File: config.mk
export PLATFORM = ihp-sg13g2
export DESIGN_NAME = atm_account_arbiter
export DESIGN_NICKNAME = d
export VERILOG_FILES = /design/src/rtl/atm_account_arbiter.sv
export SDC_FILE = /design/constraint.sdc
export NUM_CORES = 1
export LEC_CHECK = 0
export BUFFER_PORTS_ARGS = -buffer_cell sg13g2_buf_4
export CAP_MARGIN = 15
export CORE_AREA = 35 35 259 262
export CTS_CLUSTER_DIAMETER = 200
export DETAILED_ROUTE_END_ITERATION = 7
export DIE_AREA = 0 0 294 297
export GPL_ROUTABILITY_DRIVEN = 0
export PLACE_DENSITY = 0.7
export SKIP_LAST_GASP = 1
export SYNTH_ARGS = -nofsm -noshare
export SYNTH_HDL_FRONTEND = slang
export SYNTH_SLANG_ARGS = --single-unit
File: constraint.sdc
create_clock -name clk -period 2.6 [get_ports clk]
set_input_delay 0.13 -clock clk [delete_from_list [all_inputs] [get_ports clk]]
set_output_delay 0.13 -clock clk [all_outputs]
set_load 0.1 [all_outputs]
File: src/rtl/atm_account_arbiter.sv
// Round-robin arbiter that serialises deposit/withdraw requests onto one account balance.
// Optional macro DAILY_LIMIT_EN adds a per-day withdrawal accumulator and limit check.
module atm_account_arbiter #(
    parameter int              N_REQ        = 4,
    parameter int              BAL_W        = 64,
    parameter int              AMT_W        = 32,
    parameter longint unsigned INIT_BALANCE = 4500,
    parameter longint unsigned DAILY_LIMIT  = 2000
) (
    input  logic                   clk,
    input  logic                   rst,
    input  logic [N_REQ-1:0]       req,
    input  logic [N_REQ-1:0]       req_tipo,
    input  logic [N_REQ*AMT_W-1:0] req_monto,
    input  logic                   nuevo_dia,
    output logic [N_REQ-1:0]       grant,
    output logic                   done,
    output logic                   ok,
    output logic                   fondos_insuficientes,
    output logic                   desborde,
    output logic                   limite_excedido,
    output logic [BAL_W-1:0]       balance,
    output logic                   ocupado
);
    localparam int PTR_W = $clog2(N_REQ);

    typedef enum logic [1:0] {IDLE, EXEC, RESP} state_t;

    state_t             state_q, state_d;
    logic [N_REQ-1:0]   grant_q, grant_d;
    logic               done_q, done_d;
    logic               ok_q, ok_d;
    logic               fi_q, fi_d;
    logic               des_q, des_d;
    logic [BAL_W-1:0]   bal_q, bal_d;
    logic [PTR_W-1:0]   ptr_q, ptr_d;
    logic [PTR_W-1:0]   win_q, win_d;
    logic               tipo_q, tipo_d;
    logic [AMT_W-1:0]   monto_q, monto_d;
    logic [AMT_W-1:0]   monto_arr [N_REQ];
    logic [BAL_W-1:0]   monto_ext;
    logic [BAL_W:0]     sum_dep;
    logic               found;
    logic [PTR_W-1:0]   idx;

    for (genvar g = 0; g < N_REQ; g++) begin : g_unpack
        assign monto_arr[g] = req_monto[g*AMT_W +: AMT_W];
    end

    assign monto_ext = BAL_W'(monto_q);
    assign sum_dep   = {1'b0, bal_q} + {1'b0, monto_ext};

`ifdef DAILY_LIMIT_EN
    logic [BAL_W-1:0] ret_q, ret_d;
    logic [BAL_W-1:0] ret_eff;
    logic             lim_q, lim_d;
    logic             lim_hit;

    // A new-day pulse coinciding with EXEC clears before the limit is evaluated.
    assign ret_eff = nuevo_dia ? '0 : ret_q;
    assign lim_hit = ({1'b0, ret_eff} + {1'b0, monto_ext}) > (BAL_W+1)'(DAILY_LIMIT);
    assign limite_excedido = lim_q;
`else
    logic unused_nuevo_dia;
    assign unused_nuevo_dia = nuevo_dia;
    assign limite_excedido  = 1'b0;
`endif

    always_comb begin
        state_d = state_q;
        grant_d = grant_q;
        done_d  = 1'b0;
        ok_d    = ok_q;
        fi_d    = fi_q;
        des_d   = des_q;
        bal_d   = bal_q;
        ptr_d   = ptr_q;
        win_d   = win_q;
        tipo_d  = tipo_q;
        monto_d = monto_q;
        found   = 1'b0;
        idx     = '0;
`ifdef DAILY_LIMIT_EN
        ret_d   = ret_eff;
        lim_d   = lim_q;
`endif
        case (state_q)
            IDLE: begin
                for (int k = 0; k < N_REQ; k++) begin
                    idx = PTR_W'((int'(ptr_q) + k) % N_REQ);
                    if (!found && req[idx]) begin
                        found = 1'b1;
                        win_d = idx;
                    end
                end
                if (found) begin
                    grant_d = N_REQ'(1) << win_d;
                    tipo_d  = req_tipo[win_d];
                    monto_d = monto_arr[win_d];
                    ok_d    = 1'b0;
                    fi_d    = 1'b0;
                    des_d   = 1'b0;
`ifdef DAILY_LIMIT_EN
                    lim_d   = 1'b0;
`endif
                    ptr_d   = (int'(win_d) == N_REQ - 1) ? '0 : win_d + 1'b1;
                    state_d = EXEC;
                end
            end
            EXEC: begin
                done_d  = 1'b1;
                state_d = RESP;
                if (!tipo_q) begin
                    if (sum_dep[BAL_W]) begin
                        des_d = 1'b1;
                    end else begin
                        bal_d = sum_dep[BAL_W-1:0];
                        ok_d  = 1'b1;
                    end
                end else if (monto_ext > bal_q) begin
                    fi_d = 1'b1;
                end
`ifdef DAILY_LIMIT_EN
                else if (lim_hit) begin
                    lim_d = 1'b1;
                end
`endif
                else begin
                    bal_d = bal_q - monto_ext;
                    ok_d  = 1'b1;
`ifdef DAILY_LIMIT_EN
                    ret_d = ret_eff + monto_ext;
`endif
                end
            end
            RESP: begin
                if (!req[win_q]) begin
                    grant_d = '0;
                    state_d = IDLE;
                end
            end
            default: state_d = IDLE;
        endcase
    end

    // Latched request fields carry no reset; they are only read after a grant.
    always_ff @(posedge clk) begin
        win_q   <= win_d;
        tipo_q  <= tipo_d;
        monto_q <= monto_d;
        if (!rst) begin
            state_q <= IDLE;
            grant_q <= '0;
            done_q  <= 1'b0;
            ok_q    <= 1'b0;
            fi_q    <= 1'b0;
            des_q   <= 1'b0;
            bal_q   <= BAL_W'(INIT_BALANCE);
            ptr_q   <= '0;
`ifdef DAILY_LIMIT_EN
            ret_q   <= '0;
            lim_q   <= 1'b0;
`endif
        end else begin
            state_q <= state_d;
            grant_q <= grant_d;
            done_q  <= done_d;
            ok_q    <= ok_d;
            fi_q    <= fi_d;
            des_q   <= des_d;
            bal_q   <= bal_d;
            ptr_q   <= ptr_d;
`ifdef DAILY_LIMIT_EN
            ret_q   <= ret_d;
            lim_q   <= lim_d;
`endif
        end
    end

    assign grant                = grant_q;
    assign done                 = done_q;
    assign ok                   = ok_q;
    assign fondos_insuficientes = fi_q;
    assign desborde             = des_q;
    assign balance              = bal_q;
    assign ocupado              = (state_q != IDLE);

endmodule

### Word level (Yosys, flattened, before mapping)

Index checks and enable logic that the tools add are counted.

| operators by class | value |
|---|---|
| add/subtract/negate cells | 6 |
| multiply operators | 0 |
| divide/modulo/power cells | 0 |
| magnitude comparators | 8 |
| equal/unequal tests | 13 |
| shift operators | 1 |
| multiplexer cells | 50 |
| bitwise logic cells | 1 |
| reduce and logical (&&, ||, !) cells | 17 |

Operators by type and width:

| cell | number |
|---|---|
| $mux 64 | 3 |
| $add 64x32->65 | 1 |
| $bmux 32 s2 | 1 |
| $gt 32x64->1 | 1 |
| $mux 32 | 2 |
| $sub 64x32->64 | 1 |
| $mux 1 | 23 |
| $lt 2x3->1 const B | 6 |
| $mux 2 | 8 |
| $ne 2x2->1 const B | 8 |
| $bmux 1 s2 | 6 |
| $reduce_and 4->1 | 3 |
| $mux 4 | 2 |
| $pmux 4 s2 | 1 |
| $ne 3x3->1 const B | 2 |
| $pmux 1 s2 | 3 |
| $pmux 2 s3 | 1 |
| $reduce_and 3->1 | 2 |
| $reduce_bool 2->1 | 3 |
| $add 2x1->2 const B | 2 |
| $add 2x2->2 const B | 2 |
| $eq 2x1->1 const B | 2 |
| $reduce_and 2->1 | 2 |
| $shl 1x2->4 const A | 1 |
| other kinds (6) | 10 |

| storage, ports and cells | value |
|---|---|
| register bits after elaboration | 111 |
| latch bits | 0 |
| bits in writable memories | 0 |
| ROM bits | 0 |
| output and inout bits | 74 |
| word-level logic and storage cells | 107 |
| memories | 0 |

### Depth between registers and ports, before layout

Gate-level depths: netlist (run 1).

| logic depth | value |
|---|---|
| depth in word-level cells | 20 |
| depth in mapped cells | 19 |

### Worst setup path before layout (run 1)

No wires, ideal clock.

| timing path | value |
|---|---|
| path kind | flip-flop to flip-flop |
| start point | register bal_q[7], in the netlist balance[7] |
| end point | register bal_q[42], in the netlist balance[42] |
| arrival time | 2346 ps |
| required time | 2466 ps |
| slack | 120 ps |
| stages on the path, launching flop included | 19 |
| path buffers | 7 |
| clock period less this slack | 2480 ps |
| cell sequence | dfrbpq_1 > buf_4 > xor2_1 > and4_1 > buf_8 > nand4_1 > a21o_1 > buf_4 > a21oi_2 > o21ai_1 > buf_8 > or4_1 > buf_4 > and2_1 > buf_8 > buf_8 > nand3_1 > o21ai_1 > nor4_2 |

| between the ends | value |
|---|---|
| cells in the longest elaborated chain, start to end | 3 |
| elaborated cells between the ends (all ways) | 9 |

RTL lines:

| item | line | text |
|---|---|---|
| from (decl) | 35 | `logic [BAL_W-1:0] bal_q, bal_d;` |
| from (signal assigned) | 158 | `bal_q <= BAL_W'(INIT_BALANCE);` |
| from (signal assigned) | 171 | `bal_q <= bal_d;` |
| $add 64x32->65, or another cell as far along | 51 | `assign sum_dep = {1'b0, bal_q} + {1'b0, monto_ext};` |
| $ne 2x2->1 (no source line), or another cell as far along | -- |  |
| $reduce_and 3->1 (no source line) or $mux 64 (tied branches) | -- |  |

Several ways; a longest one is shown, not always the timed one. The select of a mux whose other input is x is not followed.
A chain may end at the register's enable or synchronous reset.

### Final worst setup path (run 1)

| timing path | value |
|---|---|
| start point | register monto_q[10] |
| end point | register bal_q[44], in the netlist balance[44] |

| between the ends | value |
|---|---|
| cells in the longest elaborated chain, start to end | 3 |
| elaborated cells between the ends (all ways) | 9 |

RTL lines:

| item | line | text |
|---|---|---|
| from (decl) | 39 | `logic [AMT_W-1:0] monto_q, monto_d;` |
| from (signal assigned) | 150 | `monto_q <= monto_d;` |
| $add 64x32->65, or another cell as far along | 51 |  |
| $ne 2x2->1 (no source line), or another cell as far along | -- |  |
| $reduce_and 3->1 (no source line) or $mux 64 (tied branches) | -- |  |

Several ways; a longest one is shown, not always the timed one. The select of a mux whose other input is x is not followed.

==> results.json, run 1 <==
{
  "track_usage": 0.0786,
  "antenna_found_initial": 0,
  "syn-cell-area_um2": 20800,
  "wl_per_cell_um": 29.1,
  "final_common_cell": "buf_4",
  "grt_pass1_wl_mm": 80.1,
  "coreArea_um2": 49900,
  "vias_per_cell": 6.29,
  "antenna_left": 0,
  "syn_area_per_cell_um2": 13.4,
  "final_hold_viol_count": 0,
  "syn2layout_area_growth_pct": 17.0,
  "taps": 0,
  "cap_violations": 0,
  "cts.clk_slew.worst_paths_ps": 30,
  "tightest_slew_ps": 433,
  "drv_fanout": 1,
  "numPortBuffers": 210,
  "yosysWarningCount": 1,
  "fin_crit_sh": 0.931,
  "yosysUniqueCellTypes": 38,
  "worstPathArrival_ps": 2600,
  "crit_path_end_kind": "register",
  "place_hpwl_mm": 44.9,
  "ys_ff_latch": 111,
  "holdWs_ps": 123,
  "dr_wl_metal4_mm": 1.72,
  "row_count": 59,
  "cts_tree": "built",
  "period_needed_ps": 2420,
  "drive_above_1_share": 0.141,
  "critPathMaxFanout": 7,
  "first_iter_violations": 683,
  "vdd.ir_drop.worst_mv": 22.5,
  "skew_ps": 7.70,
  "yosys-top-cells-area": "dfrbpq_1, o21ai_1, mux4_1",
  "cp-start-kind": "register",
  "clk_latency_ps": 310,
  "highest_layer": "Metal5",
  "rsz0062_at_grt": "false",
  "crit_type": "reg -> reg",
  "fp.dieW_um": 294,
  "crit_required_ps": 2780,
  "finalMaxSlewViolations": 0,
  "dieArea_um2": 87300,
  "slew-limit-headroom": 0.827,
  "ys_seq_area_frac": 0.262,
  "powerDensity_nw_per_um2": 594,
  "cts-root-buf": "buf_8",
  "num_io_pins": 213,
  "die_y_um": 297,
  "nets": 1969,
  "fmax_mhz": 413,
  "wl_metal2_mm": 27.0,
  "h-tree-depth": 4,
  "violations": "max-fanout violations",
  "hold_class": "in -> reg",
  "synthCells": 1556,
  "vias": 11500,
  "routed_wl_mm": 53.2,
  "clock_sinks": 111,
  "overflow": 0,
  "synth_top_area_cell": "dfrbpq_1",
  "setup_viol": 0,
  "route.detailed.drc": 0,
  "clk_path_buf_depth": 2,
  "status": "finished with violations",
  "final_cell_mix": "buf_4, nor2_1, o21ai_1",
  "initial_core_util": 0.417,
  "setup_tns_ps": 0,
  "diodes": 0,
  "nFillCells": 3033,
  "dr.pass1.iters": 5,
  "p_leak_nw": 1730,
  "design_area_um2": 24300,
  "power_w": 0.0144,
  "grt_max_degree": 17,
  "first_global_vias": 11500,
  "netlist.area_leader.share": 0.262,
  "postCtsSetupRepairBufs": 0,
  "route.metal3.wl_mm": 24.3,
  "dpl_cell_area_um2": 23600,
  "cts_buffers": 17
}
[cell usage after synthesis]
cell type,n
or3_1,25
buf_4,28
or4_1,11
and3_1,15
a22oi_1,23
tielo,1
nor4_2,7
and4_1,8
nor2b_1,44
and2_1,51
nor2_2,2
buf_16,1
o21ai_1,141
buf_2,61
nor4_1,26
a21oi_2,3
a21o_1,31
nor2_1,159
a21oi_1,124
nor3_1,36
nor2b_2,1
nand2b_1,58
tiehi,1
buf_1,103
dfrbpq_1,111
buf_8,19
or2_1,29
nand3_1,46
xor2_1,23
nand4_1,18
mux4_1,33
nand2_2,2
a221oi_1,42
mux2_1,44
nand2_1,118
inv_1,48
xnor2_1,53
nand3b_1,10
[kinds of logic (layout without fill, tap and decap cells)]
logic type	count (synthesis)	count (layout)	synth area share
AND/OR/NAND/NOR	666	666	0.289
AO/OA/AOI/OAI	364	364	0.178
buffers and inverters	260	423	0.118
flip-flops	111	111	0.262
multiplexers	77	77	0.0989
XOR/XNOR	76	76	0.0531
other	2	112	0.000699
[worst paths after layout]
path / startpoint / endpoint / slack [ps] / cells after the start
worst max-delay path: monto_q[10] / balance[44] / 180 / 13
worst min-delay path: rst / balance[28] / 120 / 3
worst max register to register: monto_q[10] / balance[44] / 180 / 13
worst min register to register: grant[3] / grant[3] / 290 / 2
[power breakdown]
part           switching [W]  internal, W
logic                0.00551      0.00363
clock network       0.000522     0.000923
registers           0.000634      0.00322
[routing by layer]
metal | GRT usage | up-vias
Metal5 | 0 | -
Metal4 | 0.000192 | 9
Metal3 | 0.131 | 344
Metal2 | 0.188 | 5236
Metal1 | - | 5908
[layout make-up]
type                       instances  area [um2]  share of cell area
clock buffer                      17         749              0.0308
clock inverter                     1        5.44            0.000224
inverter                          48         261              0.0107
multi-input combinational       1183       12900               0.529
sequential                       111        5440               0.224
tie                              112         813              0.0334
timing repair buffer             357        4180               0.172
[registers in the layout, summed over array words and instances, names as in the netlist]
register and count:
win_q 2, tipo_q 1, ptr_q 2, ok 1
monto_q 32, grant 4, done 1, balance 64
state_q 2, fondos_insuficientes 1, desborde 1
[worst max-delay path: stages, from the launching register on]
cell and delay (ps):
dfrbpq_1 260, xor2_1 190, and4_1 260, nand4_1 140
a21o_1 180, a21oi_2 110, o21ai_1 140, buf_1 170
buf_1 140, nor4_2 300, nand3_1 170, nand3_1 80
mux2_1 100, nand3b_1 70
[through the flow]
step                      setup WS, ps   util  instances
after CTS                          131  0.487       1829
after global routing              4.40  0.487       1829
after floorplan                    120      -       1666
after detailed placement           151  0.472       1811
final                              179  0.487       1829
after global placement             226  0.472       1811
[what timing repair did]
action	4_1_cts	5_1_grt
setup endpoints to repair	0	10
resized for setup	0	1
hold buffers	0	0
hold endpoints to repair	0	0
Power figures use the tool's default switching activity.
==> run 2: changes to the inputs <==
Settings changed: ABC_AREA set to 1, CORE_AREA 35 35 259 262 to 25 25 234 237, CTS_CLUSTER_DIAMETER 200 to unset, DIE_AREA 0 0 294 297 to 0 0 259 262, PLACE_DENSITY 0.7 to 0.71.
==> run 2 against run 1 <==
Cell count up 18%; synthesized cell count down 1.0%; wire length up 0.29%; clock skew down 2.9 ps; maximum frequency down 15%; sequential cell count unchanged; power up 5.4%; clock power up 6%; via count up 7.5%; the flow finishes with violations (max-fanout violations, negative setup slack).
==> results.json, run 2 <==
{
  "status": "finished with violations",
  "violations": "max-fanout violations, negative setup slack",
  "route.detailed.drc": 0,
  "powerDensity_nw_per_um2": 598,
  "dieArea_um2": 67900,
  "clock_sinks": 111,
  "ys_seq_area_frac": 0.300,
  "first_global_vias": 12200,
  "antenna_left": 0,
  "ys_top_cells_by_count": "nor2_1, a21oi_1, inv_1",
  "p_leak_nw": 1270,
  "design_area_um2": 25500,
  "crit_required_ps": 2780,
  "track_usage": 0.103,
  "routed_wl_mm": 53.3,
  "crit_path_top_delay_cell": "dfrbpq_2",
  "final_cell_mix": "buf_1, nor2_1, buf_4",
  "netlist.area_leader.share": 0.300,
  "grt_max_degree": 17,
  "die_y_um": 262,
  "vias": 12400,
  "skew_ps": 4.81,
  "synthFlopType": "dfrbpq_1",
  "coreArea_um2": 43300,
  "dr.pass1.iters": 4,
  "syn_area_per_cell_um2": 11.8,
  "drive_above_1_share": 0.213,
  "slew-limit-headroom": 0.847,
  "drv_fanout": 1,
  "pre_cts_ws_ps": -220,
  "power.internal_w": 0.00799,
  "syn-cell-area_um2": 18100,
  "clk_latency_ps": 300,
  "diodes": 0,
  "place_inst": 1986,
  "overflow": 0,
  "vdd.ir_drop.worst_mv": 15.8,
  "yosysUniqueCellTypes": 37,
  "clk_path_buf_depth": 2,
  "cts_tree": "built",
  "fmax_mhz": 351,
  "h-tree-depth": 4,
  "seq_power_share": 0.245,
  "synth_top_area_cell": "dfrbpq_1",
  "cap_violations": 0,
  "cp-start-kind": "register",
  "nets": 2283,
  "sw_frac_of_total": 0.475,
  "tightest_slew_ps": 383,
  "yosysMostFrequentCell": "nor2_1",
  "cts.clk_slew.worst_paths_ps": 30,
  "fp.dieW_um": 259,
  "row_count": 55,
  "largest_reg_flops": 64,
  "crit_path_end_kind": "register",
  "hold_class": "in -> reg",
  "final_common_cell": "buf_1",
  "dpl_cell_area_um2": 22600,
  "nFillCells": 2505,
  "crit_type": "reg -> reg",
  "num_io_pins": 213,
  "p_comb_frac": 0.654,
  "vias_per_cell": 5.73,
  "setup_viol": 65,
  "stdcell_count": 2157,
  "initial_core_util": 0.418,
  "period_needed_ps": 2850,
  "synthCells": 1540,
  "rsz0062_at_grt": "true",
  "holdWs_ps": 48.4,
  "syn2layout_area_growth_pct": 40.8,
  "switching_power_w": 0.00724,
  "p_clk_frac": 0.100,
  "cp_slowest_stage_delay_ps": 200,
  "cts_buffers": 17,
  "taps": 0,
  "final.setup.worst_slack_ps": -251,
  "cts-root-buf": "buf_8",
  "numPortBuffers": 210,
  "yosysWarningCount": 1,
  "yosys-top-cells-area": "dfrbpq_1, a21oi_1, nor2_1",
  "antenna_found_initial": 0,
  "first_iter_violations": 924,
  "ys_ff_latch": 111,
  "critPathMaxFanout": 7,
  "timing.critical_path.mode_cell": "nand2_2",
  "place_hpwl_mm": 42.6,
  "grt_pass1_wl_mm": 80.9,
  "worstPathArrival_ps": 3030,
  "finalMaxSlewViolations": 0,
  "final_hold_viol_count": 0,
  "fin_crit_sh": 1.10,
  "wl_per_cell_um": 24.7
}
-- run 2: cell count changes after synthesis, moves of 41 or more --
cell      delta
nand2_2     +55
mux2_1      -44
o21ai_1     -41
a21oi_1     +82
nor2_1      +82
buf_2       -56
nand2_1     +59
buf_1       -54
nand2b_1    -41
inv_1      +155
-- run 2: cells by family (layout without fill, tap and decap cells) --
family / count (synthesis) / after routing / share of synthesized area
AO/OA/AOI/OAI: 394 / 394 / 0.214
XOR/XNOR: 48 / 48 / 0.0385
AND/OR/NAND/NOR: 689 / 689 / 0.315
other: 2 / 112 / 0.000802
buffers and inverters: 296 / 803 / 0.131
flip-flops: 111 / 111 / 0.300
-- run 2: final timing paths --
| check | start | endpoint | slack (ps) | cells past startpoint |
|---|---|---|---|---|
| setup / recovery | balance[1] | balance[61] | -250 | 44 |
| hold / removal | req_monto[38] | monto_q[6] | 50 | 3 |
| setup reg to reg | balance[1] | balance[61] | -250 | 44 |
| hold reg to reg | desborde | desborde | 310 | 2 |
-- run 2: final cells by class --
| type | instances | area, um2 | area share |
|---|---|---|---|
| inverter | 209 | 1160 | 0.0455 |
| multi-input combinational | 1131 | 10800 | 0.422 |
| tie | 112 | 813 | 0.0319 |
| clock inverter | 1 | 5.44 | 0.000214 |
| clock buffer | 31 | 851 | 0.0334 |
| sequential | 111 | 5450 | 0.214 |
| timing repair buffer | 562 | 6450 | 0.253 |
-- run 2: layer usage --
metal | track usage | vias up | wire, um
Metal1 | - | 6266 | -
Metal2 | 0.266 | 5588 | 28600
Metal3 | 0.151 | 504 | 21500
Metal4 | 0.00487 | 4 | 3190
Metal5 | 0 | - | 26
-- run 2: stage by stage --
step                      setup TNS, ps  utilization  total power, W
after floorplan                   -6520            -         0.00988
after global placement            -3600        0.523          0.0123
after detailed placement          -7440        0.523          0.0124
after CTS                         -7080        0.576          0.0147
after global routing             -27040        0.588          0.0163
final                            -11150        0.588          0.0152
-- run 2: timing repair --
item / in CTS / in global routing
hold endpoints to repair: 3 / 0
gates resized for setup: 54 / 84
pin swaps: 30 / 46
hold buffers: 1 / 0
setup buffers: 145 / 26
endpoints found under the setup margin: 64 / 72
-- run 2: critical path: cells and delay by family, from the launching register on --
kind            cells  cell delay (ps)
flops               1              200
simple gates       36             1820
compound gates      2              120
xor+xnor            1              110
buf+inv             5              450
-- run 2: power groups by stage --
stage                     clock network [W]  logic, W  registers, W
after floorplan                           0   0.00515       0.00473
after global placement                    0   0.00853       0.00374
after detailed placement                  0   0.00862       0.00376
after CTS                           0.00156   0.00944       0.00374
after global routing                0.00162    0.0109       0.00381
final                               0.00153   0.00996       0.00374
==> run 3: changes to the inputs <==
Settings changed: REMOVE_ABC_BUFFERS set to 1.
==> run 3 against run 2 <==
Sequential cell count is the same; setup slack lost 510 ps; global-route usage shrank 0.16 points; power grew 0.77%; design area grew 0.11%; worst hold slack lost 18 ps; combinational power is essentially flat; sequential share of layout area is essentially flat; the run still ends with max-fanout violations, negative setup slack unresolved; count of clock-buffer cells in the layout shrank 14; critical path depth shrank 4.
==> results.json, run 3 (same netlist as run 2, synthesis figures left out) <==
{
  "status": "finished with violations",
  "violations": "max-fanout violations, negative setup slack",
  "vdd.ir_drop.worst_mv": 17.0,
  "vias": 12400,
  "nFillCells": 2447,
  "final_common_cell": "buf_1",
  "critPathMaxFanout": 2,
  "fin_crit_sh": 1.29,
  "diodes": 0,
  "r2r_cells": 40,
  "power_w": 0.0153,
  "timing.critical_path.mode_cell": "buf_1",
  "cts_buffers": 17,
  "powerDensity_nw_per_um2": 602,
  "fp.dieW_um": 259,
  "pre_cts_ws_ps": -409,
  "first_iter_violations": 812,
  "regArea_um2": 5450,
  "cts-root-buf": "buf_8",
  "place_hpwl_mm": 42.2,
  "taps": 0,
  "syn2layout_area_growth_pct": 40.9,
  "drive_above_1_share": 0.196,
  "stdcell_count": 2167,
  "path_buf_inv": 32,
  "design_area_um2": 25500,
  "crit_required_ps": 2780,
  "row_count": 55,
  "p_comb_frac": 0.661,
  "multi_input_area_um2": 10600,
  "cts.clk_slew.worst_paths_ps": 30,
  "final_cell_mix": "buf_1, nor2_1, buf_4",
  "sw_frac_of_total": 0.471,
  "dr_wl_metal4_mm": 3.75,
  "hold_class": "in -> reg",
  "route.metal3.wl_mm": 22.1,
  "slew-limit-headroom": 0.846,
  "skew_ps": 4.71,
  "switching_power_w": 0.00723,
  "seq_power_share": 0.245,
  "route.detailed.drc": 0,
  "h-tree-depth": 4,
  "place_inst": 2005,
  "crit_path_top_delay_cell": "dfrbpq_2",
  "period_needed_ps": 3360,
  "cp-start-kind": "register",
  "crit_cells": 40,
  "whs_path_depth": 3,
  "p_clk_frac": 0.094,
  "clk_latency_ps": 300,
  "largest_reg_flops": 64,
  "nets": 2307,
  "cts_tree": "built",
  "numPortBuffers": 210,
  "first_global_vias": 12000,
  "clock_sinks": 111,
  "rsz0062_at_grt": "true",
  "clk_path_buf_depth": 2,
  "finalMaxSlewViolations": 0,
  "p_leak_nw": 1280,
  "setup_tns_ps": -32760,
  "antenna_found_initial": 0,
  "track_usage": 0.101,
  "final.setup.worst_slack_ps": -763,
  "cp_slowest_stage_delay_ps": 200,
  "power.internal_w": 0.00811,
  "final_hold_viol_count": 0,
  "overflow": 0,
  "grt_max_degree": 17,
  "fmax_mhz": 297,
  "antenna_left": 0,
  "routed_wl_mm": 53.8,
  "tightest_slew_ps": 387,
  "worstPathArrival_ps": 3540,
  "wl_per_cell_um": 24.8,
  "grt_pass1_wl_mm": 80.2,
  "coreArea_um2": 43300,
  "wl_metal2_mm": 27.9,
  "crit_type": "reg -> reg",
  "dpl_cell_area_um2": 22700,
  "ctsHoldBuffers": 0,
  "cap_violations": 0,
  "crit_path_end_kind": "register",
  "dieArea_um2": 67900,
  "crit_family": "buffers and inverters",
  "dr.pass1.iters": 5,
  "setup_viol": 67,
  "drv_fanout": 1,
  "num_io_pins": 213,
  "die_y_um": 262,
  "vias_per_cell": 5.72,
  "initial_core_util": 0.418
}
[run 3: final timing paths]
| path | from | to | slack [ps] |
|---|---|---|---|
| setup / recovery | balance[0] | balance[4] | -760 |
| hold / removal | rst | balance[14] | 30 |
| setup reg to reg | balance[0] | balance[4] | -760 |
| hold reg to reg | desborde | desborde | 320 |
[run 3: per-layer routing]
metal / share of wire / up-vias / track usage
Metal1: - / 6291 / -
Metal2: 0.52 / 5578 / 0.256
Metal3: 0.41 / 519 / 0.153
Metal4: 0.070 / 6 / 0.00544
Metal5: 0.00072 / - / 0
[run 3: area by class of cell]
class | instances | area share
tie cells | 112 | 0.0319
repair buffers | 586 | 0.266
clock inverters | 1 | 0.000213
flip-flops and latches | 111 | 0.214
clock buffers | 17 | 0.0294
inverters | 209 | 0.0455
multi-input cells | 1131 | 0.414
[run 3: metrics by stage]
step	utilization	hold slack [ps]
after floorplan	-	216
after global placement	0.523	305
after detailed placement	0.523	309
after CTS	0.573	5.36
after global routing	0.589	11.8
final	0.589	30.7
[run 3: power groups by stage]
stage	clock, W	combinational (W)	sequential (W)
floorplan	0	0.00450	0.00483
global placement	0	0.00855	0.00376
detailed placement	0	0.00865	0.00378
CTS	0.00147	0.00948	0.00376
global route	0.00153	0.0111	0.00384
finish	0.00144	0.0101	0.00376
[run 3: worst reg2reg max path, delay by kind of cell, from the launching register on]
| family | cells | stage delay, ps |
|---|---|---|
| flip-flops | 1 | 200 |
| AO/OA/AOI/OAI | 5 | 500 |
| buffers and inverters | 32 | 2310 |
| XOR/XNOR | 1 | 140 |
| AND/OR/NAND/NOR | 2 | 100 |
[run 3: what timing repair did]
action / CTS / global route
endpoints found under the setup margin: 66 / 97
gates cloned: 0 / 0
gates resized for setup: 73 / 70
hold endpoints to repair: 0 / 0
setup buffers: 145 / 50
pin swaps: 30 / 22
